**config.mk**
```make
export PLATFORM = ihp-sg13g2
export DESIGN_NAME = id_ex_operand_stage
export DESIGN_NICKNAME = d
export VERILOG_FILES = /design/src/rtl/id_ex_operand_stage_pkg.sv /design/src/rtl/id_ex_operand_stage_fwd_mux.sv /design/src/rtl/id_ex_operand_stage.sv
export SDC_FILE = /design/constraint.sdc
export NUM_CORES = 1
export LEC_CHECK = 0
export BUFFER_PORTS_ARGS = -buffer_cell sg13g2_buf_2
export CAP_MARGIN = 30
export CORE_ASPECT_RATIO = 0.9
export CORE_UTILIZATION = 35
export DETAILED_ROUTE_END_ITERATION = 7
export PLACE_DENSITY = 0.56
export SLEW_MARGIN = 25
export SYNTH_ARGS = -nofsm -noshare
export SYNTH_HDL_FRONTEND = slang
export SYNTH_SLANG_ARGS = --single-unit
export TNS_END_PERCENT = 50
```
**constraint.sdc**
```tcl
create_clock -name clk -period 4 [get_ports clk]
set_input_delay 0.6 -clock clk [delete_from_list [all_inputs] [get_ports clk]]
set_output_delay 0.6 -clock clk [all_outputs]
set_load 0.05 [all_outputs]
```
**src/rtl/id_ex_operand_stage_pkg.sv**
```systemverilog
// id_ex_operand_stage_pkg: ALU control codes and widths shared by the ID/EX stage and the ALU.
package id_ex_operand_stage_pkg;
   localparam int N_W   = 32;
   localparam int CTR_W = 4;
   localparam int RSEL  = 5;
   localparam logic [CTR_W-1:0] ALU_ADD  = 4'd0;
   localparam logic [CTR_W-1:0] ALU_ADDU = 4'd1;
   localparam logic [CTR_W-1:0] ALU_SUB  = 4'd2;
   localparam logic [CTR_W-1:0] ALU_SUBU = 4'd3;
   localparam logic [CTR_W-1:0] ALU_SLT  = 4'd4;
   localparam logic [CTR_W-1:0] ALU_SLTU = 4'd5;
   localparam logic [CTR_W-1:0] ALU_SLL  = 4'd6;
   localparam logic [CTR_W-1:0] ALU_SRL  = 4'd7;
   localparam logic [CTR_W-1:0] ALU_SRA  = 4'd8;
   localparam logic [CTR_W-1:0] ALU_OR   = 4'd9;
   localparam logic [CTR_W-1:0] ALU_AND  = 4'd10;
   localparam logic [CTR_W-1:0] ALU_XOR  = 4'd11;
   localparam logic [CTR_W-1:0] ALU_NOP  = 4'd15;

   function automatic logic is_shift(input logic [CTR_W-1:0] ctr);
      return ctr == ALU_SLL || ctr == ALU_SRL || ctr == ALU_SRA;
   endfunction
endpackage

```
**src/rtl/id_ex_operand_stage_fwd_mux.sv**
```systemverilog
// id_ex_operand_stage_fwd_mux: picks EX/MEM, then MEM/WB, then the captured value for one source index.
module id_ex_operand_stage_fwd_mux
   import id_ex_operand_stage_pkg::*;
#(
   parameter int n    = N_W,
   parameter int Rsel = RSEL
) (
   input  logic [Rsel-1:0] idx_i,
   input  logic [n-1:0]    reg_data_i,
   input  logic            exmem_wen_i,
   input  logic [Rsel-1:0] exmem_dst_i,
   input  logic [n-1:0]    exmem_data_i,
   input  logic            memwb_wen_i,
   input  logic [Rsel-1:0] memwb_dst_i,
   input  logic [n-1:0]    memwb_data_i,
   output logic [n-1:0]    data_o
);
   logic nz;
   assign nz = idx_i != '0;
   assign data_o = (nz && exmem_wen_i && exmem_dst_i == idx_i) ? exmem_data_i :
                   (nz && memwb_wen_i && memwb_dst_i == idx_i) ? memwb_data_i : reg_data_i;
endmodule

```
**src/rtl/id_ex_operand_stage.sv**
```systemverilog
// id_ex_operand_stage: ID/EX register feeding the ALU, with operand forwarding and load-use bubbles.
module id_ex_operand_stage
   import id_ex_operand_stage_pkg::*;
#(
   parameter int n        = N_W,
   parameter int Ctr_size = CTR_W,
   parameter int Rsel     = RSEL
) (
   input  logic                clk,
   input  logic                reset,
   input  logic                id_valid,
   input  logic [n-1:0]        id_rs_data,
   input  logic [n-1:0]        id_rt_data,
   input  logic [Rsel-1:0]     id_rs,
   input  logic [Rsel-1:0]     id_rt,
   input  logic [Rsel-1:0]     id_rd,
   input  logic [n-1:0]        id_imm,
   input  logic [Ctr_size-1:0] id_alu_ctr,
   input  logic                id_use_imm,
   input  logic                id_reg_write,
   input  logic                id_mem_read,
   input  logic                id_mem_write,
   input  logic                flush,
   input  logic                ex_hold,
   input  logic                exmem_wen,
   input  logic [Rsel-1:0]     exmem_dst,
   input  logic [n-1:0]        exmem_data,
   input  logic                memwb_wen,
   input  logic [Rsel-1:0]     memwb_dst,
   input  logic [n-1:0]        memwb_data,
   output logic [n-1:0]        ADin,
   output logic [n-1:0]        BDin,
   output logic [Ctr_size-1:0] ALU_ctr,
   output logic                Carry_in,
   output logic                ex_valid,
   output logic [Rsel-1:0]     ex_dst,
   output logic                ex_reg_write,
   output logic                ex_mem_read,
   output logic                ex_mem_write,
   output logic [n-1:0]        ex_store_data,
   output logic                id_stall
);
   logic                valid_q, reg_write_q, mem_read_q, mem_write_q, use_imm_q;
   logic [Rsel-1:0]     rs_q, rt_q, dst_q;
   logic [n-1:0]        rs_data_q, rt_data_q, imm_q, fwd_rs, fwd_rt;
   logic [Ctr_size-1:0] ctr_q;
   logic                hz, bub;

   assign hz = valid_q && mem_read_q && id_valid && dst_q != '0 && (dst_q == id_rs || dst_q == id_rt);
   assign bub = flush || hz || !id_valid;
   assign id_stall = !reset && (hz || ex_hold);

   always_ff @(posedge clk) begin
      if (reset) begin
         valid_q     <= 1'b0;
         reg_write_q <= 1'b0;
         mem_read_q  <= 1'b0;
         mem_write_q <= 1'b0;
         use_imm_q   <= 1'b0;
         ctr_q       <= ALU_NOP;
         rs_q        <= '0;
         rt_q        <= '0;
         dst_q       <= '0;
         rs_data_q   <= '0;
         rt_data_q   <= '0;
         imm_q       <= '0;
      end else if (flush || !ex_hold) begin
         valid_q     <= !bub;
         reg_write_q <= !bub && id_reg_write;
         mem_read_q  <= !bub && id_mem_read;
         mem_write_q <= !bub && id_mem_write;
         ctr_q       <= bub ? ALU_NOP : id_alu_ctr;
         // Squashed slots leave the operand fields alone; only control is cleared.
         if (!flush && !hz) begin
            use_imm_q <= id_use_imm;
            rs_q      <= id_rs;
            rt_q      <= id_rt;
            dst_q     <= id_rd;
            rs_data_q <= id_rs_data;
            rt_data_q <= id_rt_data;
            imm_q     <= id_imm;
         end
      end
   end

   id_ex_operand_stage_fwd_mux #(.n(n), .Rsel(Rsel)) u_fwd_rs (
      .idx_i(rs_q), .reg_data_i(rs_data_q),
      .exmem_wen_i(exmem_wen), .exmem_dst_i(exmem_dst), .exmem_data_i(exmem_data),
      .memwb_wen_i(memwb_wen), .memwb_dst_i(memwb_dst), .memwb_data_i(memwb_data),
      .data_o(fwd_rs)
   );

   id_ex_operand_stage_fwd_mux #(.n(n), .Rsel(Rsel)) u_fwd_rt (
      .idx_i(rt_q), .reg_data_i(rt_data_q),
      .exmem_wen_i(exmem_wen), .exmem_dst_i(exmem_dst), .exmem_data_i(exmem_data),
      .memwb_wen_i(memwb_wen), .memwb_dst_i(memwb_dst), .memwb_data_i(memwb_data),
      .data_o(fwd_rt)
   );

   // Shifts take the value from rt and the shift amount from BDin[10:6].
   assign ADin          = is_shift(ctr_q) ? fwd_rt : fwd_rs;
   assign BDin          = (is_shift(ctr_q) || use_imm_q) ? imm_q : fwd_rt;
   assign ALU_ctr       = ctr_q;
   assign Carry_in      = 1'b0;
   assign ex_valid      = valid_q;
   assign ex_dst        = dst_q;
   assign ex_reg_write  = reg_write_q;
   assign ex_mem_read   = mem_read_q;
   assign ex_mem_write  = mem_write_q;
   assign ex_store_data = fwd_rt;
endmodule

```
==> run summary, run 1 <==
Slew @ Worst Pin -> 0.749 ns
GR Overflow Total -> 0
Tcrit/Tclk final -> 78.3%
Total track usage -> 8.72%
CTS max path bufs -> 3
Pre-antenna DRT Iters -> 4
XOR/XNOR Fraction of Synth Area -> 2.97%
Yosys cell types -> 28
Min-Delay Path Class -> reg -> reg
FF+latch count, synth -> 120
Run status -> complete, but fails checks
Total Wirelength -> 38.9 mm
Clk slew on worst S/H paths -> 0.02 ns
Failing checks -> fanout limit
DRC -> 0
Req. time, crit path -> 3.40 ns
Sequential area share after synthesis -> 40.1%
Final WS setup -> 0.867 ns
Tap Cells -> 0
Diodes inserted -> 0
DR vias -> 6918
Clock latency at the later pin of the worst-skew pair -> 0.37 ns
Wl on Metal2 -> 19.6 mm
Compound-cell area share of the yosys netlist -> 5.98%
Reg-to-reg slack, setup -> 1.81 ns
Critical Path AT -> 2.53 ns
Final ANT Viol Nets -> 0
Vias in the first global route -> 7559
Metal4 Wirelength -> 690 um
Worst slew margin -> 70.1%
Starting density of the core -> 35.3%
Number of max-cap violations -> 0
Final setup viols -> 0
HPWL after DPL -> 32.2 mm
Endpoints failing hold -> 0
Via/cell ratio -> 5.23
CTS root buf -> buf_8
Metal3 Routed Length -> 18.6 mm
Share of layout cells above drive strength 1 -> 27.8%
Post-CTS Setup Inserts -> 0
Startpoint Class -> input port
Die Ht -> 229 um
Setup slack at placement -> 0.879 ns
RSZ-0062 raised after global routing -> no
H-tree depth -> 5
Sink Count -> 120
RR Endpoint -> imm_q[3]
Die area -> 57500 um2
Worst Setup EP -> ADin[11]
Hold Buf Count CTS -> 0
CP endpoint kind -> output pin
Max-fanout violation count -> 1
Num CTS Buffers -> 49
Max-slew violation count -> 0
Synth Cell Area -> 14700 um2
Max VDD drop -> 2.53 mV
Cells on worst reg2reg path -> 9
Die width -> 251 um
Row count -> 51
Largest net degree at the start of global routing -> 17
Synth Warn # -> 1
RePlAce Congestion -> 0.567
Routed len/inst -> 29.5 um
Layout Skew -> 0.00538 ns
Worst setup path startpoint -> memwb_dst[1]
First-pass GRT wire length -> 56.1 mm
Post-CTS Resized -> 0
Port bufs -> 309
Combinational family with the most area after synthesis -> multiplexers
CTS tree -> done
Fmax -> 0.319 GHz
Hold Slack -> 0.302 ns
Mux cell area share after synthesis -> 29.7%
Top Ports -> 311
Crit Path Max Fanout -> 7
Final nets -> 1516
CP Class -> in -> out
DR iter-0 viols -> 320
PD cells -> 199 nW/um2
TNS Setup -> 0 ns
Leak -> 1480 nW
Simple logic cell fraction of the synthesized area -> 12.6%
Min Clock Period, post-route -> 3.13 ns
CORE AREA -> 41500 um2
Initial antenna violation count -> 0
Area added between synthesis and finish -> 33.9%
Worst r2r src -> ex_dst[0]
Post-Syn Area per Cell -> 18.0 um2
Post-synthesis cell count -> 815
[flip-flops by register name (all words and copies together) (netlist names)]
register,cells
rt_data_q,32
rs_data_q,32
ex_mem_write,1
ex_dst,5
use_imm_q,1
imm_q,32
ex_valid,1
rs_q,5
rt_q,5
ex_mem_read,1
ALU_ctr,4
ex_reg_write,1
[worst min path at each step]
stage,start,endpoint,cells after the start
floorplan,use_imm_q,use_imm_q,2
global placement,ALU_ctr[0],ALU_ctr[0],2
detailed placement,ALU_ctr[0],ALU_ctr[0],2
CTS,ALU_ctr[0],ALU_ctr[0],2
global route,ALU_ctr[0],ALU_ctr[0],2
finish,ALU_ctr[0],ALU_ctr[0],2
[routing by layer]
metal   global-route usage, %  vias up  part of all wire (%)
Metal1                      -     3759                     -
Metal2                   19.9     3079                    50
Metal3                   15.3       80                    48
Metal4                      0        0                   1.8
Metal5                      0        -                     0
[critical path, stage by stage]
cell and delay (ns):
buf_2 0.07, xor2_1 0.09, nor4_1 0.18, nand4_1 0.65, buf_1 0.24, buf_1 0.20
mux2_1 0.18, nor2_1 0.04, a221oi_1 0.10, buf_2 0.18
[cell usage after synthesis]
master | count | area (um2)
nor3_2 | 1 | 16.3
tielo | 1 | 7.26
xnor2_1 | 4 | 58.1
buf_2 | 19 | 172
nor2_1 | 73 | 530
nand3_1 | 1 | 9.07
nand2_1 | 2 | 14.5
a21oi_1 | 32 | 290
tiehi | 1 | 7.26
o21ai_1 | 2 | 18.1
buf_1 | 20 | 145
nor2b_1 | 112 | 1020
a21o_1 | 4 | 50.8
nor3_1 | 3 | 27.2
xor2_1 | 26 | 377
buf_16 | 4 | 181
nor4_2 | 1 | 21.8
nand4_1 | 5 | 54.4
and2_1 | 5 | 45.4
a22oi_1 | 5 | 54.2
mux2_1 | 240 | 4350
inv_1 | 73 | 397
nand2b_1 | 4 | 36.3
a221oi_1 | 32 | 464
dfrbpq_1 | 120 | 5880
buf_4 | 6 | 87.1
nor4_1 | 7 | 76.2
buf_8 | 12 | 283
[power by group]
part	internal [mW]	switching (mW)	total (mW)
clock	1.19	0.482	1.67
sequential	1.69	0.0274	1.71
combinational	0.241	0.274	0.515
[area by class of cell]
type	count	area, um2
clock buffers	49	1500
flip-flops and latches	120	5880
fillers	2565	21900
repair buffers	392	3430
multi-input cells	559	7520
inverters	73	397
clock inverters	8	43.5
tie cells	121	878
[placed cells by master, fill, tap and decap left out, types with 4 or more instances in the layout]
| cell | n |
|---|---|
| buf_8 | 34 |
| nand2b_1 | 4 |
| mux2_1 | 240 |
| nor2b_1 | 112 |
| xnor2_1 | 4 |
| inv_1 | 81 |
| dfrbpq_1 | 120 |
| nand4_1 | 5 |
| tiehi | 120 |
| nor4_1 | 7 |
| nor2_1 | 73 |
| a22oi_1 | 5 |
| xor2_1 | 26 |
| buf_2 | 315 |
| buf_16 | 16 |
| a21o_1 | 4 |
| buf_1 | 76 |
| a221oi_1 | 32 |
| a21oi_1 | 32 |
| and2_1 | 5 |
[kinds of logic (layout without fill, tap and decap cells)]
kind of cell | after synthesis | after routing
AND/OR/NAND/NOR | 214 | 214
multiplexers | 240 | 240
other | 2 | 121
flip-flops | 120 | 120
AO/OA/AOI/OAI | 75 | 75
buffers and inverters | 134 | 522
XOR/XNOR | 30 | 30
[metrics by stage]
stage | utilization [%] | instance area [um2] | cells | total power [mW]
4_1_cts | 47.3 | 19700 | 1322 | 3.93
6_report | 47.3 | 19700 | 1322 | 3.90
2_1_floorplan | - | 15500 | 934 | 2.07
5_1_grt | 47.3 | 19700 | 1322 | 4.03
3_3_place_gp | 43.6 | 18100 | 1265 | 2.24
3_5_place_dp | 43.6 | 18100 | 1265 | 2.24
(Power assumes the default switching activity.)
==> run 2: changes to the inputs <==
- PLACE_DENSITY: 0.56 -> 0.59
- clock period: 4 -> 2.7 ns (I/O delays scaled with it)
==> run 2 against run 1 <==
Compared with the run above: the run still ends with fanout limit unresolved; hold slack got worse by 0.099 ns; via count fell by 1.3%; combinational power rose by 48%; first-iteration DRC count fell by 16%; routed wire length fell by 0.71%.
==> run summary, run 2 (synthesis gave the netlist of run 1 again) <==
Stages on worst setup path -> 10
Crit Path Max Fanout -> 8
Slew @ Worst Pin -> 0.325 ns
Tcrit/Tclk final -> 92.6%
Vias in the first global route -> 7717
DR iter-0 viols -> 268
Fmax -> 0.400 GHz
Cells on worst reg2reg path -> 9
Port bufs -> 309
Max-fanout violation count -> 1
Min Clock Period, post-route -> 2.50 ns
H-tree depth -> 5
CORE AREA -> 41500 um2
Most frequent cells in the layout -> 323 x buf_2, 240 x mux2_1, 120 x dfrbpq_1, 120 x tiehi, 112 x nor2b_1
GR Overflow Total -> 0
Min-Delay Path Class -> in -> reg
RSZ-0062 raised after global routing -> no
Worst path bufs/invs -> 4
Critical Path AT -> 2.09 ns
Area added between synthesis and finish -> 34.6%
Initial antenna violation count -> 0
Leak -> 1470 nW
CP Cell Sequence -> nor4_1, nand2b_1, nand4_1, buf_4, buf_1, buf_1, mux2_1, mux2_1, mux2_1, buf_2
Final nets -> 1524
Layout Skew -> 0.00298 ns
Die width -> 251 um
CTS root buf -> buf_8
Largest net degree at the start of global routing -> 17
Number of max-cap violations -> 0
Startpoint Class -> flop
Reg-to-reg slack, setup -> 0.89 ns
Starting density of the core -> 35.3%
Worst Setup EP -> BDin[10]
Routed len/inst -> 29.1 um
Post-DP Area -> 18200 um2
Regs by FF count -> imm_q: 32 flops, rs_data_q: 32 flops, rt_data_q: 32 flops
RePlAce Congestion -> 0.580
Pre-antenna DRT Iters -> 4
RR Endpoint -> rs_q[2]
PD cells -> 291 nW/um2
CTS max path bufs -> 3
Via/cell ratio -> 5.14
Tap Cells -> 0
Num CTS Buffers -> 49
DRC -> 0
First-pass GRT wire length -> 55.9 mm
Diodes inserted -> 0
CP Class -> reg -> out
Failing checks -> fanout limit
Top Ports -> 311
Die Ht -> 229 um
Final setup viols -> 0
CP top delay family -> buffers and inverters
Crit-path max cell delay -> 0.22 ns
Share of layout cells above drive strength 1 -> 28.5%
DR vias -> 6831
Run status -> complete, but fails checks
Row count -> 51
Final ANT Viol Nets -> 0
Worst r2r src -> ex_dst[0]
CP endpoint kind -> output pin
Sink Count -> 120
Total Wirelength -> 38.7 mm
CTS tree -> done
Die area -> 57500 um2
TNS Setup -> 0 ns
Worst setup path startpoint -> rt_q[0]
Total track usage -> 8.68%
Max VDD drop -> 4.51 mV
HPWL after DPL -> 32.4 mm
Critical path's slowest cell -> dfrbpq_1
Most common cell after layout, fill and taps aside -> buf_2
Worst slew margin -> 87.0%
Most frequent CP cell -> mux2_1
Endpoints failing hold -> 0
Clock latency at the later pin of the worst-skew pair -> 0.36 ns
Post-Layout Inst Area -> 19800 um2
Clk slew on worst S/H paths -> 0.02 ns
Req. time, crit path -> 2.30 ns
Max-slew violation count -> 0
==> run 2: area by class of cell <==
| type | instances | area [um2] |
|---|---|---|
| Inverter | 73 | 397 |
| Timing Repair Buffer | 400 | 3530 |
| Clock buffer | 49 | 1500 |
| Clock inverter | 8 | 43.5 |
| Multi-Input combinational cell | 559 | 7530 |
| Fill cell | 2583 | 21800 |
| Sequential cell | 120 | 5880 |
| Tie cell | 121 | 878 |
==> run 2: worst min-delay path by stage <==
stage / slack (ns) / depth (start not counted) / to / start
global route: 0.18 / 2 / ex_dst[4] / reset
floorplan: 0.36 / 2 / use_imm_q / use_imm_q
detailed placement: 0.31 / 2 / ALU_ctr[0] / ALU_ctr[0]
finish: 0.20 / 2 / ex_dst[4] / reset
global placement: 0.30 / 2 / ALU_ctr[0] / ALU_ctr[0]
CTS: 0.17 / 2 / ex_dst[4] / reset
==> run 2: per-layer routing <==
metal	vias up	track usage (%)	routed length, um	part of all wire [%]
Metal2	2991	20.2	20200	52
Metal4	2	0	435	1.1
Metal1	3774	-	-	-
Metal5	-	0	2	0.0052
Metal3	64	15.0	18000	47
==> run 2: power breakdown <==
part           switching, mW  total (mW)  internal, mW
Sequential            0.0398        2.54          2.50
Combinational          0.406       0.764         0.358
Clock                  0.690        2.45          1.76
==> run 2: what timing repair did <==
action / CTS / global route
setup buffers: 0 / 1
gates resized for setup: 0 / 2
hold endpoints to repair: 0 / 0
setup endpoints to repair: 0 / 58
hold buffers: 0 / 0
==> run 2: stage by stage <==
| stage | cells | worst slack, ns | utilization (%) | total power, mW | hold slack [ns] |
|---|---|---|---|---|---|
| floorplan | 934 | 0.576 | - | 3.07 | 0.362 |
| global placement | 1272 | 0.245 | 43.8 | 3.32 | 0.300 |
| detailed placement | 1272 | 0.206 | 43.8 | 3.32 | 0.311 |
| CTS | 1329 | 0.00126 | 47.5 | 5.80 | 0.173 |
| global route | 1330 | 0.00882 | 47.5 | 5.95 | 0.175 |
| finish | 1330 | 0.201 | 47.5 | 5.76 | 0.203 |
==> run 3: changes to the inputs <==
--- a/constraint.sdc
+++ b/constraint.sdc
@@ -3,2 +3,2 @@
 set_output_delay 0.405 -clock clk [all_outputs]
-set_load 0.05 [all_outputs]
+set_load 0.005 [all_outputs]
==> run 3 against run 2 <==
Compared with the run above: the flow still finishes with violations (fanout limit); routed wire length rose by 2.0%; first-iteration DRC count fell by 1.9%; core utilization rose by 0.30 points; clock power barely moved; maximum frequency barely moved; flip-flop and latch count did not move; clock skew barely moved; sequential share of layout area fell by 0.18 points; hold slack improved by 0.014 ns; largest power group unchanged.
==> run summary, run 3 (synthesis gave the netlist of run 1 again) <==
TNS Setup -> 0 ns
Vias in the first global route -> 7643
CTS max path bufs -> 3
Share of layout cells above drive strength 1 -> 28.9%
Post-CTS Resized -> 0
Min Clock Period, post-route -> 2.50 ns
Final WS setup -> 0.200 ns
Worst path bufs/invs -> 4
HPWL after DPL -> 33.0 mm
Total Wirelength -> 39.4 mm
First-pass GRT wire length -> 57.1 mm
Setup slack at placement -> 0.233 ns
Max-fanout violation count -> 1
Num CTS Buffers -> 49
Layout Skew -> 0.00284 ns
Req. time, crit path -> 2.30 ns
Most frequent cells in the layout -> 326 x buf_2, 240 x mux2_1, 120 x dfrbpq_1, 120 x tiehi, 112 x nor2b_1
Leak -> 1470 nW
Metal3 Routed Length -> 18.1 mm
Max VDD drop -> 3.50 mV
Row count -> 51
Largest net degree at the start of global routing -> 17
Pre-antenna DRT Iters -> 4
Worst slew margin -> 74.2%
Sink Count -> 120
Clk slew on worst S/H paths -> 0.02 ns
Number of max-cap violations -> 0
DR iter-0 viols -> 263
Total track usage -> 8.86%
CP Class -> reg -> out
Die width -> 251 um
Fin cells -> 1338
Crit-path max cell delay -> 0.23 ns
Endpoints failing hold -> 0
CP endpoint kind -> output pin
Area added between synthesis and finish -> 35.5%
Final nets -> 1532
Die area -> 57500 um2
Starting density of the core -> 35.3%
Critical path's slowest cell -> dfrbpq_1
Startpoint Class -> flop
RSZ-0062 raised after global routing -> no
H-tree depth -> 5
Initial antenna violation count -> 0
Max-slew violation count -> 0
Post-Layout Inst Area -> 19900 um2
CTS tree -> done
Fill count -> 2535
Cells after DPL -> 1278
DR vias -> 6943
Fmax -> 0.400 GHz
Routed len/inst -> 29.5 um
Min-Delay Path Class -> in -> reg
Final ANT Viol Nets -> 0
GR Overflow Total -> 0
Critical Path AT -> 2.10 ns
Slew @ Worst Pin -> 0.647 ns
Clock latency at the later pin of the worst-skew pair -> 0.36 ns
Metal4 Wirelength -> 476 um
Die Ht -> 229 um
Hold Buf Count CTS -> 0
Failing checks -> fanout limit
CP top delay family -> buffers and inverters
Top Ports -> 311
Via/cell ratio -> 5.19
DRC -> 0
RePlAce Congestion -> 0.580
Final Core Density -> 47.8%
Most common cell after layout, fill and taps aside -> buf_2
Tcrit/Tclk final -> 92.6%
Crit Path Max Fanout -> 8
Port bufs -> 309
Regs by FF count -> imm_q: 32 flops, rs_data_q: 32 flops, rt_data_q: 32 flops
PD cells -> 282 nW/um2
CORE AREA -> 41500 um2
Run status -> complete, but fails checks
CP Cell Sequence -> nor4_1, nand2b_1, nand4_1, buf_2, buf_1, buf_1, mux2_1, mux2_1, mux2_1, buf_2
Most frequent CP cell -> mux2_1
Diodes inserted -> 0
CTS root buf -> buf_8
Final setup viols -> 0
Tap Cells -> 0
Wl on Metal2 -> 20.8 mm
Post-DP Area -> 18300 um2
==> run 3: what timing repair did <==
action                     4_1_cts  5_1_grt
setup endpoints to repair        0       43
setup buffers                    0        3
hold endpoints to repair         0        0
==> run 3: layer usage <==
layer / share of wire (%) / global-route usage [%]
Metal2: 53 / 20.8
Metal3: 46 / 15.1
Metal5: 0.041 / 0
Metal4: 1.2 / 0.0454
==> run 3: area by class of cell <==
| cell class | instances | area, um2 | share of cell area [%] |
|---|---|---|---|
| Timing Repair Buffer | 408 | 3660 | 18.4 |
| Clock inverter | 8 | 43.5 | 0.219 |
| Clock buffer | 49 | 1500 | 7.57 |
| Multi-Input combinational cell | 559 | 7520 | 37.8 |
| Inverter | 73 | 397 | 2.00 |
| Tie cell | 121 | 878 | 4.42 |
| Sequential cell | 120 | 5880 | 29.6 |
==> run 3: where the power goes <==
group          total, mW  switching (mW)  internal, mW
clock network       2.46           0.698          1.76
logic              0.610           0.249         0.361
registers           2.54          0.0407          2.50
==> run 3: final timing paths <==
check	start	cells past startpoint	slack [ns]	endpoint
worst min register to register	ALU_ctr[0]	2	0.32	ALU_ctr[0]
worst min-delay path	id_alu_ctr[3]	3	0.22	ALU_ctr[3]
worst max-delay path	rt_q[0]	10	0.20	BDin[19]
worst max register to register	ex_dst[0]	8	0.68	imm_q[29]
==> run 3: tightest hold or removal path: cells and delay by family <==
kind,cells,cell delay [ns]
AOI/OAI and AO/OA,1,0.05
buffers and inverters,2,0.09
==> run 3: per-stage QoR <==
| step | total power, mW | hold slack [ns] |
|---|---|---|
| after floorplan | 2.91 | 0.281 |
| after global placement | 3.16 | 0.299 |
| after detailed placement | 3.17 | 0.310 |
| after CTS | 5.65 | 0.181 |
| after global routing | 5.81 | 0.187 |
| final | 5.61 | 0.217 |
